`config.mk`:
```
export PLATFORM = ihp-sg13g2
export DESIGN_NAME = mem_port_arbiter
export DESIGN_NICKNAME = d
export VERILOG_FILES = /design/src/rtl/riscv_mem_pkg.sv /design/src/rtl/mem_port_arbiter.sv
export SDC_FILE = /design/constraint.sdc
export NUM_CORES = 1
export LEC_CHECK = 0
export BUFFER_PORTS_ARGS = -buffer_cell sg13g2_buf_2
export CELL_PAD_IN_SITES_DETAIL_PLACEMENT = 0
export CELL_PAD_IN_SITES_GLOBAL_PLACEMENT = 1
export CORE_AREA = 18 18 158 161
export DETAILED_ROUTE_END_ITERATION = 8
export DIE_AREA = 0 0 176 179
export GPL_TIMING_DRIVEN = 0
export PLACE_DENSITY = 0.88
export REMOVE_ABC_BUFFERS = 1
export SETUP_SLACK_MARGIN = 0.1
export SYNTH_ARGS = -nofsm -noshare
export SYNTH_HDL_FRONTEND = slang
export SYNTH_SLANG_ARGS = --single-unit
export TNS_END_PERCENT = 100
```
`constraint.sdc`:
```
create_clock -name clk -period 0.8 [get_ports clk]
set_input_delay 0.04 -clock clk [delete_from_list [all_inputs] [get_ports clk]]
set_output_delay 0.04 -clock clk [all_outputs]
set_load 0.01 [all_outputs]
```
`src/rtl/riscv_mem_pkg.sv`:
```
// Shared definitions for the unified-memory arbiter of the 5-stage core:
// response-owner encoding and default bus widths.
package riscv_mem_pkg;

  localparam int ADDR_W_DEF = 32;
  localparam int DATA_W_DEF = 32;

  // Who owns the memory read data returning in the next cycle.
  typedef enum logic [1:0] {
    IDLE  = 2'b00,
    RD_IF = 2'b01,
    RD_D  = 2'b10,
    WR_D  = 2'b11
  } rsp_owner_t;

endpackage

```
`src/rtl/mem_port_arbiter.sv`:
```
// Single-port memory arbiter between instruction fetch and load/store.
// Data has fixed priority; a saturating starvation counter forces one fetch
// grant after STARVE_MAX consecutive lost fetch arbitrations. Read data is
// routed back to its owner one cycle after the grant, and a redirect
// (if_flush) kills both new fetch requests and a fetch response in flight.
module mem_port_arbiter
  import riscv_mem_pkg::*;
#(
  parameter int ADDR_W     = ADDR_W_DEF,
  parameter int DATA_W     = DATA_W_DEF,
  parameter int STARVE_MAX = 4
) (
  input  logic                clk,
  input  logic                rst_n,
  input  logic                if_req_valid,
  input  logic [ADDR_W-1:0]   if_req_addr,
  output logic                if_req_ready,
  input  logic                if_flush,
  output logic                if_rsp_valid,
  output logic [DATA_W-1:0]   if_rsp_data,
  input  logic                d_req_valid,
  input  logic                d_req_we,
  input  logic [DATA_W/8-1:0] d_req_wstrb,
  input  logic [ADDR_W-1:0]   d_req_addr,
  input  logic [DATA_W-1:0]   d_req_wdata,
  output logic                d_req_ready,
  output logic                d_rsp_valid,
  output logic [DATA_W-1:0]   d_rsp_data,
  output logic                mem_en,
  output logic [DATA_W/8-1:0] mem_we,
  output logic [ADDR_W-1:0]   mem_addr,
  output logic [DATA_W-1:0]   mem_wdata,
  input  logic [DATA_W-1:0]   mem_rdata
);

  localparam int STRB_W = DATA_W / 8;
  localparam int CNT_W  = $clog2(STARVE_MAX + 1);
  localparam logic [CNT_W-1:0] CNT_MAX = CNT_W'(STARVE_MAX);
  localparam logic [CNT_W-1:0] CNT_ONE = CNT_W'(1);

  logic [CNT_W-1:0] starve_cnt_r;
  logic [CNT_W-1:0] starve_cnt_nxt_s;
  rsp_owner_t       rsp_owner_r;
  rsp_owner_t       rsp_owner_nxt_s;
  logic             drop_r;
  logic             drop_nxt_s;
  logic             force_if_s;
  logic             if_cand_s;
  logic             d_win_s;
  logic             if_win_s;

  // Pick at most one winner; nothing is granted while reset is asserted.
  always_comb begin
    force_if_s = (starve_cnt_r == CNT_MAX);
    if_cand_s  = if_req_valid && !if_flush;
    d_win_s    = 1'b0;
    if_win_s   = 1'b0;
    if (!rst_n) begin
      d_win_s  = 1'b0;
      if_win_s = 1'b0;
    end else if (d_req_valid && !(force_if_s && if_cand_s)) begin
      d_win_s = 1'b1;
    end else if (if_cand_s) begin
      if_win_s = 1'b1;
    end else begin
      d_win_s  = 1'b0;
      if_win_s = 1'b0;
    end
  end

  // Handshakes and memory command muxed from the winning port.
  always_comb begin
    d_req_ready  = d_win_s;
    if_req_ready = if_win_s;
    mem_en       = 1'b0;
    mem_we       = {STRB_W{1'b0}};
    mem_addr     = {ADDR_W{1'b0}};
    mem_wdata    = {DATA_W{1'b0}};
    if (d_win_s) begin
      mem_en    = 1'b1;
      mem_addr  = d_req_addr;
      mem_wdata = d_req_wdata;
      if (d_req_we) begin
        mem_we = d_req_wstrb;
      end else begin
        mem_we = {STRB_W{1'b0}};
      end
    end else if (if_win_s) begin
      mem_en   = 1'b1;
      mem_addr = if_req_addr;
    end else begin
      mem_en = 1'b0;
    end
  end

  // Next owner, starvation count and drop flag derived from this cycle's grant.
  always_comb begin
    starve_cnt_nxt_s = starve_cnt_r;
    rsp_owner_nxt_s  = IDLE;
    drop_nxt_s       = if_win_s && if_flush;

    if (!if_req_valid || if_flush || if_win_s) begin
      starve_cnt_nxt_s = {CNT_W{1'b0}};
    end else if (d_win_s && (starve_cnt_r != CNT_MAX)) begin
      starve_cnt_nxt_s = starve_cnt_r + CNT_ONE;
    end else begin
      starve_cnt_nxt_s = starve_cnt_r;
    end

    if (d_win_s) begin
      if (d_req_we) begin
        rsp_owner_nxt_s = WR_D;
      end else begin
        rsp_owner_nxt_s = RD_D;
      end
    end else if (if_win_s) begin
      rsp_owner_nxt_s = RD_IF;
    end else begin
      rsp_owner_nxt_s = IDLE;
    end
  end

  // Arbitration state; an asynchronous reset also cancels any pending response.
  always_ff @(posedge clk or negedge rst_n) begin
    if (!rst_n) begin
      starve_cnt_r <= {CNT_W{1'b0}};
      rsp_owner_r  <= IDLE;
      drop_r       <= 1'b0;
    end else begin
      starve_cnt_r <= starve_cnt_nxt_s;
      rsp_owner_r  <= rsp_owner_nxt_s;
      drop_r       <= drop_nxt_s;
    end
  end

  // Route the returning read data (or write acknowledge) to its owner.
  always_comb begin
    if_rsp_valid = 1'b0;
    if_rsp_data  = {DATA_W{1'b0}};
    d_rsp_valid  = 1'b0;
    d_rsp_data   = {DATA_W{1'b0}};
    case (rsp_owner_r)
      RD_D: begin
        d_rsp_valid = 1'b1;
        d_rsp_data  = mem_rdata;
      end
      WR_D: begin
        d_rsp_valid = 1'b1;
        d_rsp_data  = {DATA_W{1'b0}};
      end
      RD_IF: begin
        // A redirect in the response cycle discards the stale instruction.
        if (!drop_r && !if_flush) begin
          if_rsp_valid = 1'b1;
          if_rsp_data  = mem_rdata;
        end else begin
          if_rsp_valid = 1'b0;
          if_rsp_data  = {DATA_W{1'b0}};
        end
      end
      IDLE: begin
        if_rsp_valid = 1'b0;
        d_rsp_valid  = 1'b0;
      end
      default: begin
        if_rsp_valid = 1'b0;
        d_rsp_valid  = 1'b0;
      end
    endcase
  end

endmodule

```
Yosys cells after proc, flatten, opt, wreduce, memory -nomap -nowiden:

Index checks and enable logic that the tools add are counted.

* register bits: 6
* input bits: 138
* output and inout port bits: 137
* word-level logic and storage cells: 46

* add/sub/neg operators: 1
* equality and inequality tests: 5
* multiplexer cells: 23
* reduce and logical (&&, ||, !) cells: 14

Operators by type and width (number)
* $mux W32: 6
* $mux W1: 12
* $mux W4: 2
* $logic_and A1 B1 Y1: 6
* $mux W3: 2
* $eq A2 B2 Y1 const B: 2
* $logic_not A1 Y1: 4
* $add A3 B1 Y3 const B: 1
* $eq A3 B3 Y1 const B: 1
* $ne A3 B3 Y1 const B: 1
* $eq A2 B1 Y1 const B: 1
* $logic_or A1 B1 Y1: 2
* $mux W2: 1
* $reduce_bool A2 Y1: 1
* $reduce_or A2 Y1: 1

Longest topological paths before layout:

Gate-level depths: netlist (run 1).

* word-level depth: 10
* gate-level depth with buffers: 7
* mapped depth without buffers: 3

Worst setup path before layout (run 1):

OpenSTA, ideal clock, no wires.

* path kind: register to output
* start point: register starve_cnt_r[2]
* end point: output port mem_wdata[10]
* arrival time: 798 ps
* required time: 760 ps
* path slack: -38 ps
* cell stages (with the launch flop): 7
* path buffers: 3
* cell sequence: dfrbpq_1 -> nor2b_2 -> buf_8 -> nand3_1 -> buf_8 -> buf_16 -> and4_1

* longest elaborated chain between the ends: 7

RTL lines
* start, declared: RTL line mem_port_arbiter.sv:41 `logic [CNT_W-1:0] starve_cnt_r;`
* start signal, assigned: RTL line mem_port_arbiter.sv:126 `starve_cnt_r <= {CNT_W{1'b0}};`
* start signal, assigned: RTL line mem_port_arbiter.sv:130 `starve_cnt_r <= starve_cnt_nxt_s;`
* $eq A3 B3 Y1: RTL line mem_port_arbiter.sv:54 `force_if_s = (starve_cnt_r == CNT_MAX);`
* $logic_and A1 B1 Y1: RTL line mem_port_arbiter.sv:61 `end else if (d_req_valid && !(force_if_s && if_cand_s)) begin`
* $logic_not A1 Y1: RTL line mem_port_arbiter.sv:61
* $logic_and A1 B1 Y1: RTL line mem_port_arbiter.sv:61
* $mux W1: RTL line mem_port_arbiter.sv:61
* $mux W1: RTL line mem_port_arbiter.sv:58 `if (!rst_n) begin`
* $mux W32: RTL line mem_port_arbiter.sv:79 `if (d_win_s) begin`
* end, declared: RTL line mem_port_arbiter.sv:32 `output logic [DATA_W-1:0] mem_wdata,`

Every way passes these cells.

Worst setup path after layout (run 1):

* start point: register starve_cnt_r[2]
* end point: output port mem_addr[30]

* longest elaborated chain between the ends: 8
* elaborated cells on any way between the ends: 10
* classes of those cells: eq/ne (1); mux (6); reduce/logical (3)

RTL lines
* $eq A3 B3 Y1 *: RTL line mem_port_arbiter.sv:54
* $logic_and A1 B1 Y1 *: RTL line mem_port_arbiter.sv:61
* $logic_not A1 Y1 *: RTL line mem_port_arbiter.sv:61
* $logic_and A1 B1 Y1 *: RTL line mem_port_arbiter.sv:61
* $mux W1: RTL line mem_port_arbiter.sv:61
* $mux W1: RTL line mem_port_arbiter.sv:58
* $mux W32: RTL line mem_port_arbiter.sv:88 `end else if (if_win_s) begin`
* $mux W32 *: RTL line mem_port_arbiter.sv:79
* end, declared: RTL line mem_port_arbiter.sv:31 `output logic [ADDR_W-1:0] mem_addr,`

Mark *: on every way between the ends. The rest lies on a longest branch, timed or not.

==> results.md, run 1 <==
* Fmax at a little under 800 MHz
* Setup violators final at 140
* Number of warnings issued by yosys at 1
* Final nets at 924
* Crit share post-route at 1.572
* Crit-path most repeated cell: buf_8
* Area leader, netlist: and2_1
* Slew Viols, Final at 0
* Crit. End Element: primary output
* Via Count at roughly 4700
* Num rows at 37
* Crit-path cells: buf_8 -> buf_8 -> nand2b_1 -> buf_8 -> buf_16 -> buf_16 -> o21ai_1 -> nand4_1 -> buf_2
* Die X at roughly 180 um
* CTS sink count at 5
* Overall Power at around 2.0 mW
* Layout Skew at 0.2106 ps
* Netlist Area Pre-Place at 0.004824 mm^2
* Root buf cell: buf_8
* IR drop worst, VDD at 6657 uV
* Sequential share of the synthesized area at 0.05077
* Gpl congestion at around 0.54
* WHS Path Cells at 3
* Final setup margin at -457.9 ps
* CTS tree: done
* Synth-to-Final Area Change at 87.40%
* Min-delay src: d_req_we
* Most common cell after layout, fill and taps aside: buf_2
* Clk slew on worst S/H paths at 20 ps
* Post-Syn Area per Cell at 11.01 um^2
* #FFs+latches synth at 5
* Worst-skew pair later-pin latency at between 100 and 150 ps
* PD cells at about 230 mW/mm^2
* HP Class: in2reg
* Status: finished, violations left
* Initial antenna violation count at 0
* Min cycle time layout at 1258 ps
* CP peak stage delay at 190 ps
* Core outline area at 0.01954 mm^2
* # DRC at 0
* Unrepaired setup endpoints after global routing: yes
* Clk buf depth at 2
* Setup WS pre-CTS at -933.7 ps
* Hold Path Sink: rsp_owner_r[0]$_DFF_PN0_
* Worst reg2reg path endpoint: rsp_owner_r[1]$_DFF_PN0_
* I/O pin count at ~280
* Detail Route Antenna Nets at 0
* Layout cell share with drive strength beyond 1 at 0.4917
* # diodes at 0
* Worst-Margin Slew at ~190 ps
* I/O Buffers at 274
* Tap Count at 0
* GRT Overall Usage at 0.09746
* Failing checks: negative setup slack
* Reg2reg path depth at 9
* Worst reg-to-reg setup slack at -240 ps
* Wire per inst at 31.48 um
* DIE HEIGHT at about 180 um
* CTS Hold Bufs at 0
* Vias per cell at 5.978
* H-Tree Depth at 1
* Crit path required time at between 700 and 800 ps
* Die area at 0.03150 mm^2
* Worst Path Arrival at approximately 1200 ps
* Total wire length at 24710 um
* Leakage at about 740 nW
* Post-Route Utilization at 0.4628
* Global route total overflow at 0
* WS Path Type: reg2out
* Cell count after synthesis at 438
* CTS Buf Count at 3
* First-pass GRT wire length at 34390 um
* Vias in the first global route at between 4000 and 5000
* Hold Vio Cnt, Final at 0
* Most frequent cells in the layout: buf_2 (300), and2_1 (98), nand3_1 (70)
* Worst Setup Start Kind: flop
* Slew Limit Headroom at 0.9247
* 1st-pass router iterations at 5
* Iter 0 DRT Violations at ~290
* Crit-path slowest cell: dfrbpq_2
* Initial cell density of the core at 0.2470
* Max-fanout violation count at 0
* Max Cap Viol at 0
* RR Startpoint: starve_cnt_r[2]$_DFFE_PN0P_
* Largest net degree at the start of global routing at 9
* Worst-path fanout max at 8
* Share of Yosys cell area claimed by the top area cell type at 0.1843
* Post-DP HPWL at 19520 um
* Yosys cell types at 26
* Synth area leaders: and2_1 (18%), nand4_1 (14%), nand3_1 (13%)
critical path: cells and delay by family (launching register included):
kind	cells	cell delay [ps]
compound gates	1	100
buf+inv	6	540
flops	1	190
simple gates	2	270
per-layer routing:
metal / vias up / GRT usage / routed length, um
Metal3: 206 / 0.1531 / 11060
Metal4: 2 / 0.001027 / 1080
Metal2: 2179 / 0.2475 / 12570
Metal1: 2306 / - / -
Metal5: - / 0 / 5
worst max-delay path by stage:
stage,start,end,slack [ps],depth (start not counted)
2_1_floorplan,if_req_valid,mem_wdata[0],-2010,3
3_3_place_gp,if_req_valid,mem_wdata[2],-3490,5
3_5_place_dp,if_req_valid,mem_wdata[2],-930,12
4_1_cts,starve_cnt_r[2]$_DFFE_PN0P_,mem_wdata[2],-400,9
5_1_grt,starve_cnt_r[2]$_DFFE_PN0P_,mem_addr[30],-490,9
6_report,starve_cnt_r[2]$_DFFE_PN0P_,mem_addr[30],-460,9
report_power, final:
part           switching, mW  total (mW)  internal, mW
combinational          0.613        1.31         0.694
sequential           0.00416       0.353         0.349
clock                  0.103       0.383         0.279
flip-flops by register name, summed over array words and instances (netlist names):
name,flops
starve_cnt_r,3
rsp_owner_r,2
logic make-up after synthesis:
| family | count (synthesis) | share of synthesized area |
|---|---|---|
| and+or+nand+nor | 320 | 0.6879 |
| xor gates and xnor gates | 1 | 0.003009 |
| AOI/OAI and AO/OA | 40 | 0.07935 |
| buffers and inverters | 72 | 0.1790 |
| DFF | 5 | 0.05077 |
stage by stage:
stage	std cells	cell area [um^2]	setup TNS [ps]	hold WS (ps)
6_report	785	9041	-34710	162.1
5_1_grt	785	9041	-41900	172.8
4_1_cts	776	8555	-28930	158.4
3_5_place_dp	743	7185	-58800	281.9
3_3_place_gp	645	6474	-221630	281.1
2_1_floorplan	371	3988	-115410	128.0
layout make-up:
cell class / instances / area (um^2)
fillers: 1237 / 10490
repair buffers: 410 / 4921
multi-input cells: 361 / 3756
flip-flops and latches: 5 / 252.2
clock buffers: 3 / 70.76
inverters: 5 / 36.29
clock inverters: 1 / 5.443
synthesized netlist by cell type:
cell type	count
buf_1	20
inv_1	5
a221oi_1	2
buf_2	27
o21ai_1	34
a21o_1	1
a21oi_1	2
nor3_2	2
nand3b_1	1
nand2_1	5
nor2b_1	5
and2_1	98
nor2b_2	1
nand4_1	64
nand2b_1	3
buf_16	3
buf_4	10
nand3_1	70
a21oi_2	1
and4_1	32
nor2_1	2
nor3_1	5
and3_1	32
dfrbpq_1	5
buf_8	7
xor2_1	1
timing repair:
item | CTS | global route
resized for setup | 183 | 33
endpoints found under the setup margin | 146 | 141
pin swaps | 35 | 51
setup buffers | 30 | 9
No activity file was read; power rests on OpenSTA's default activity.
==> inputs of run 2 (changes only) <==
Settings changed: CORE_AREA 18 18 158 161 to 20 20 160 163, DIE_AREA 0 0 176 179 to 0 0 180 183, REMOVE_ABC_BUFFERS 1 to not set, SLEW_MARGIN set to 10.
==> results.md, run 2 (synthesized netlist as in run 1, its figures left out) <==
* Status: finished, violations left
* Failing checks: negative setup slack
* Gpl congestion at 0.6327 (+17%)
* Worst-path fanout max at 8 (unchanged)
* Setup violators final at 138 (-1.4%)
* CTS tree: done
* Slew Viols, Final at 0 (unchanged)
* 1st-pass router iterations at 5 (unchanged)
* Num rows at 37 (unchanged)
* Wire per inst at 29.83 um (-5.2%)
* Leakage at 719.2 nW (-2.9%)
* Largest regs: starve_cnt_r x3, rsp_owner_r x2
* Placed Area at 0.007835 mm^2 (+9.0%)
* HP Class: in2async
* First-pass GRT wire length at 34440 um (+0.15%)
* Most frequent cells in the layout: buf_2 (319), and2_1 (98), nand3_1 (70)
* Total wire length at 24250 um (-1.9%)
* Crit path required time at 760 ps (about the same)
* Max-fanout violation count at 0 (unchanged)
* Post-DP HPWL at 19880 um (+1.8%)
* Layout Skew at 1.918 ps (+1.707 ps)
* Clk buf depth at 2 (unchanged)
* Finished Layout Cells at 813 (+3.6%)
* Detail Route Antenna Nets at 0 (unchanged)
* Root buf cell: buf_8
* Total placed cells including tap cells at 769 (+3.5%)
* Post-Route Utilization at 0.4818 (+0.01895)
* CTS Hold Bufs at 0 (unchanged)
* Min cycle time layout at 1168 ps (-89.81 ps)
* Initial cell density of the core at 0.2470 (unchanged)
* Core outline area at 0.01954 mm^2 (unchanged)
* Worst Path Arrival at 1130 ps (-90 ps)
* Crit share post-route at 1.460 (-0.1123)
* Layout cell share with drive strength beyond 1 at 0.5068 (+0.01505)
* Hold_ws at 133.1 ps (-28.94 ps)
* WS Path Type: reg2out
* Vias per cell at 5.764 (-3.6%)
* Setup WS pre-CTS at -821.8 ps (+111.9 ps)
* Tap Count at 0 (unchanged)
* Most common cell after layout, fill and taps aside: buf_2
* Final setup margin at -368.1 ps (+89.81 ps)
* Metal3 WL at 9871 um (-11%)
* Worst-skew pair later-pin latency at 120 ps (about the same)
* Worst Setup Start Kind: flop
* PD cells at 220.0 mW/mm^2 (-2.6%)
* Metal4 wire length at 768 um (-29%)
* Synthesized Nets at 576
* Number of flip-flops under the largest register name at 3 (unchanged)
* Synth-to-Final Area Change at 95.07%
* Overall Power at 2.070 mW (+1.3%)
* I/O Buffers at 273 (-0.36%)
* Unrepaired setup endpoints after global routing: yes
* Fin area at 0.009411 mm^2 (+4.1%)
* CTS sink count at 5 (unchanged)
* Hold Vio Cnt, Final at 0 (unchanged)
* # diodes at 0 (unchanged)
* Clk slew on worst S/H paths at 20 ps (about the same)
* Final nets at 952 (+3.0%)
* GRT Overall Usage at 0.09168 (-0.005788)
* H-Tree Depth at 1 (unchanged)
* CTS Buf Count at 3 (unchanged)
* Die X at 180 um (+2.3%)
* IR drop worst, VDD at 8133 uV (+22%)
* Iter 0 DRT Violations at 330 (+12%)
* Slew Limit Headroom at 0.9250 (about the same)
* Via Count at 4686 (-0.15%)
* Worst-Margin Slew at 187.9 ps (-0.8633 ps)
* Setup_tns at -28930 ps (+5787 ps)
* DRT Metal2 WL at 13610 um (+8.3%)
* Global route total overflow at 0 (unchanged)
* I/O pin count at 275 (unchanged)
* Fmax at 856.1 MHz (+7.7%)
* Die area at 0.03294 mm^2 (+4.6%)
* Largest reg by FF count: starve_cnt_r
* Initial antenna violation count at 0 (unchanged)
* Largest net degree at the start of global routing at 9 (unchanged)
* Max Cap Viol at 0 (unchanged)
* Vias in the first global route at 4634 (+3.5%)
* Crit. End Element: primary output
* # DRC at 0 (unchanged)
* DIE HEIGHT at 183 um (+2.2%)
-- run 2: changes by cell type in the layout (fill, tap and decap cells not counted), moves of 2 or more --
cell     before  now
nor2b_1       2    4
buf_1        45   47
buf_8        34   39
buf_2       300  319
nor2b_2       4    2
-- run 2: path summary, 6_finish.rpt --
kind | startpoint | endpoint | slack (ps) | cells past startpoint
max | starve_cnt_r[1]$_DFFE_PN0P_ | mem_wdata[15] | -370 | 9
min reg2reg | starve_cnt_r[0]$_DFFE_PN0P_ | rsp_owner_r[0]$_DFF_PN0_ | 440 | 3
max reg2reg | starve_cnt_r[1]$_DFFE_PN0P_ | rsp_owner_r[1]$_DFF_PN0_ | -130 | 7
min in group clk | d_req_we | rsp_owner_r[0]$_DFF_PN0_ | 170 | 3
min | rst_n | starve_cnt_r[1]$_DFFE_PN0P_ | 130 | 1
max in group asynchronous | rst_n | rsp_owner_r[1]$_DFF_PN0_ | 650 | 1
-- run 2: what timing repair did --
action,4_1_cts,5_1_grt
setup buffers,34,6
resized for setup,148,23
pin swaps,91,28
cloned,0,0
endpoints found under the setup margin,141,141
-- run 2: critical path, stage by stage (launching register included) --
cell and delay [ps]:
dfrbpq_1 170, buf_8 80, nor2b_2 70, buf_8 90, nand3_1 140, buf_8 140, buf_16 80, buf_16 70
and4_1 80, buf_2 90
-- run 2: layout make-up --
class | count | area [um^2]
fillers | 1242 | 10120
flip-flops and latches | 5 | 252.2
inverters | 5 | 30.84
clock buffers | 3 | 70.76
repair buffers | 371 | 4211
multi-input cells | 361 | 3767
clock inverters | 1 | 5.443
plain buffers | 67 | 1074
-- run 2: power breakdown --
part	total, mW	switching (mW)	internal, mW
clock network	0.365	0.0859	0.278
registers	0.353	0.00319	0.350
logic	1.35	0.617	0.736
total	2.07	0.706	1.36
-- run 2: routing by layer --
layer	global-route usage	vias to the layer above	share of wire
Metal1	-	2360	-
Metal2	0.2446	2170	0.56
Metal3	0.1349	154	0.41
Metal4	0.001520	2	0.032
Metal5	0	-	0.000082
==> inputs of run 3 (changes only) <==
Settings changed: ABC_AREA set to 1, CORE_AREA 20 20 160 163 to 20 20 152 155, DIE_AREA 0 0 180 183 to 0 0 172 175, PLACE_DENSITY 0.88 to 0.83.
==> results.md, run 3 <==
* Worst Setup Start Kind: flop
* Clk slew on worst S/H paths at 30 ps (about the same)
* Synth area leaders: nand2_1 (20%), nor2_1 (19%), nand4_1 (14%)
* Detail Route Antenna Nets at 0 (unchanged)
* First-pass GRT wire length at 24180 um (-30%)
* Vias per cell at 4.905 (-15%)
* Hold Vio Cnt, Final at 0 (unchanged)
* Clk buf depth at 2 (unchanged)
* GRT Overall Usage at 0.07330 (-0.01838)
* Crit-path cells: nor2_2 -> nand3_1 -> nand2_2 -> buf_8 -> buf_8 -> buf_2 -> nand4_1 -> nand2_2 -> buf_2
* Post-DP HPWL at 14370 um (-28%)
* CP Buf/Inv Count at 4 (-2)
* DIE HEIGHT at 175 um (-4.4%)
* Leakage at 700.3 nW (-2.6%)
* CP peak stage delay at 190 ps (+20 ps)
* I/O pin count at 275 (unchanged)
* Largest reg by FF count: starve_cnt_r
* Vias in the first global route at 3019 (-35%)
* Crit. End Element: primary output
* Initial antenna violation count at 0 (unchanged)
* Fin area at 0.007720 mm^2 (-18%)
* Layout cell share with drive strength beyond 1 at 0.7997 (+0.2929)
* Placed Area at 0.005568 mm^2 (-29%)
* HP Class: in2async
* Crit share post-route at 1.453 (-0.007191)
* Worst-skew pair later-pin latency at 160 ps (+40 ps)
* IR drop worst, VDD at 8848 uV (+8.8%)
* Synthesized Nets at 423 (-27%)
* Global route total overflow at 0 (unchanged)
* Status: finished, violations left
* Number of warnings issued by yosys at 1 (unchanged)
* Initial cell density of the core at 0.1469 (-0.1000)
* Sequential share of the synthesized area at 0.09581 (+0.04504)
* Most common cell after layout, fill and taps aside: buf_2
* Worst-path fanout max at 4 (-4)
* H-Tree Depth at 1 (unchanged)
* Largest net degree at the start of global routing at 9 (unchanged)
* Share of Yosys cell area claimed by the top area cell type at 0.1987 (+0.01444)
* CTS sink count at 5 (unchanged)
* Max-fanout violation count at 0 (unchanged)
* Predominant post-synthesis flop cell: dfrbpq_1
* Die area at 0.03010 mm^2 (-8.6%)
* Post-Route Utilization at 0.4437 (-0.03806)
* Total placed cells including tap cells at 583 (-24%)
* Iter 0 DRT Violations at 241 (-27%)
* # diodes at 0 (unchanged)
* Crit-path slowest cell: dfrbpq_2
* # DRC at 0 (unchanged)
* Number of flip-flops under the largest register name at 3 (unchanged)
* Max Cap Viol at 0 (unchanged)
* Yosys cell types at 19 (-27%)
* Slew Viols, Final at 0 (unchanged)
* #FFs+latches synth at 5 (unchanged)
* Num rows at 35 (-5.4%)
* 1st-pass router iterations at 4 (-1)
* Commonest cells in the netlist: nand2_1 (70), nor2_1 (66), inv_1 (37)
* WS Path Type: reg2out
* Crit path required time at 760 ps (about the same)
* Crit path max-delay family: simple AND/OR/NAND/NOR gates
* Fillers at 1078 (-13%)
* Failing checks: negative setup slack
* Area leader, netlist: nand2_1
* Largest regs: starve_cnt_r x3, rsp_owner_r x2
* Synth-to-Final Area Change at 202.0%
* Slew Limit Headroom at 0.9371 (+0.01203)
* Tap Count at 0 (unchanged)
* Cell count after synthesis at 285 (-35%)
* Most frequent cells in the layout: buf_2 (280), nor2_2 (67), nand2_2 (65)
* Post-Syn Area per Cell at 8.970 um^2 (-19%)
* CTS Hold Bufs at 0 (unchanged)
* Finished Layout Cells at 634 (-22%)
* Layout Skew at 0.2278 ps (-1.690 ps)
* Core outline area at 0.01740 mm^2 (-11%)
* CTS Buf Count at 3 (unchanged)
* Total wire length at 18440 um (-24%)
* Setup violators final at 137 (-0.72%)
* Setup WS pre-CTS at -729.8 ps (+91.98 ps)
* PD cells at 254.2 mW/mm^2 (+16%)
* Gpl congestion at 0.6232 (-1.5%)
* Top-count cell post-synth: nand2_1
* Final setup margin at -362.3 ps (+5.753 ps)
* Netlist Area Pre-Place at 0.002556 mm^2 (-47%)
* Die X at 172 um (-4.4%)
* Min cycle time layout at 1162 ps (-5.753 ps)
* Via Count at 3110 (-34%)
* I/O Buffers at 274 (+0.37%)
* Unrepaired setup endpoints after global routing: yes
* Worst Path Arrival at 1120 ps (about the same)
* Final nets at 773 (-19%)
* CTS tree: done
* Root buf cell: buf_4
* Wire per inst at 29.09 um (-2.5%)
* Fmax at 860.4 MHz (+0.49%)
* Worst-Margin Slew at 157.8 ps (-30.16 ps)
run 3: changes by cell type after synthesis, sizes merged, moves of 33 or more:
| cell | delta |
|---|---|
| inv | +33 |
| nand2 | +67 |
| nand3 | -66 |
| o21ai | -33 |
| nor2 | +66 |
| buf | -43 |
| and2 | -98 |
run 3: kinds of logic (layout without fill, tap and decap cells):
logic type,after synthesis,after routing,share of synthesized area
flip-flops,5,5,0.09581
AO/OA/AOI/OAI,2,2,0.007097
XOR/XNOR,2,2,0.01136
AND/OR/NAND/NOR,214,214,0.6899
buffers and inverters,62,411,0.1959
run 3: routing by layer:
metal   wire (um)  global-route usage  part of all wire  vias up
Metal5          0                   0                 0        -
Metal4        606            0.003419             0.033        0
Metal3       8501              0.1223              0.46      111
Metal2       9334              0.1724              0.51     1419
Metal1          -                   -                 -     1580
run 3: report_power, final:
part           internal [mW]  total [mW]  switching (mW)
combinational          0.848        1.40           0.556
sequential             0.349       0.352         0.00315
clock                  0.140       0.205          0.0649
total                   1.34        1.96           0.624
run 3: area by class of cell:
class | instances | area [um^2] | share of cell area
Multi-Input combinational cell | 218 | 2362 | 0.3060
Inverter | 38 | 239.5 | 0.03102
Timing Repair Buffer | 345 | 4130 | 0.5349
Clock inverter | 1 | 5.443 | 0.0007051
Buffer | 24 | 689.5 | 0.08931
Clock buffer | 3 | 43.55 | 0.005640
Sequential cell | 5 | 250.4 | 0.03243
run 3: stage by stage:
stage	setup TNS [ps]	power, mW	hold WS, ps
2_1_floorplan	0	0.7494	112.0
3_3_place_gp	-5411	1.222	267.8
3_5_place_dp	-32420	1.260	271.8
4_1_cts	-30330	1.822	104.2
5_1_grt	-40990	2.050	104.7
6_report	-31780	1.962	106.0
run 3: timing repair:
action	CTS	global route
gates resized for setup	174	48
pin swaps	9	16
endpoints found under the setup margin	140	140
setup buffers	40	8
run 3: worst paths after layout:
check	to	depth (start not counted)	slack, ps	startpoint
setup reg to reg	rsp_owner_r[0]$_DFF_PN0_	9	-180	starve_cnt_r[1]$_DFFE_PN0P_
max in group asynchronous	rsp_owner_r[0]$_DFF_PN0_	1	670	rst_n
hold / removal	starve_cnt_r[1]$_DFFE_PN0P_	1	110	rst_n
setup / recovery	mem_addr[4]	9	-360	starve_cnt_r[1]$_DFFE_PN0P_
min in group clk	rsp_owner_r[0]$_DFF_PN0_	4	170	d_req_we
hold reg to reg	starve_cnt_r[2]$_DFFE_PN0P_	2	350	starve_cnt_r[2]$_DFFE_PN0P_
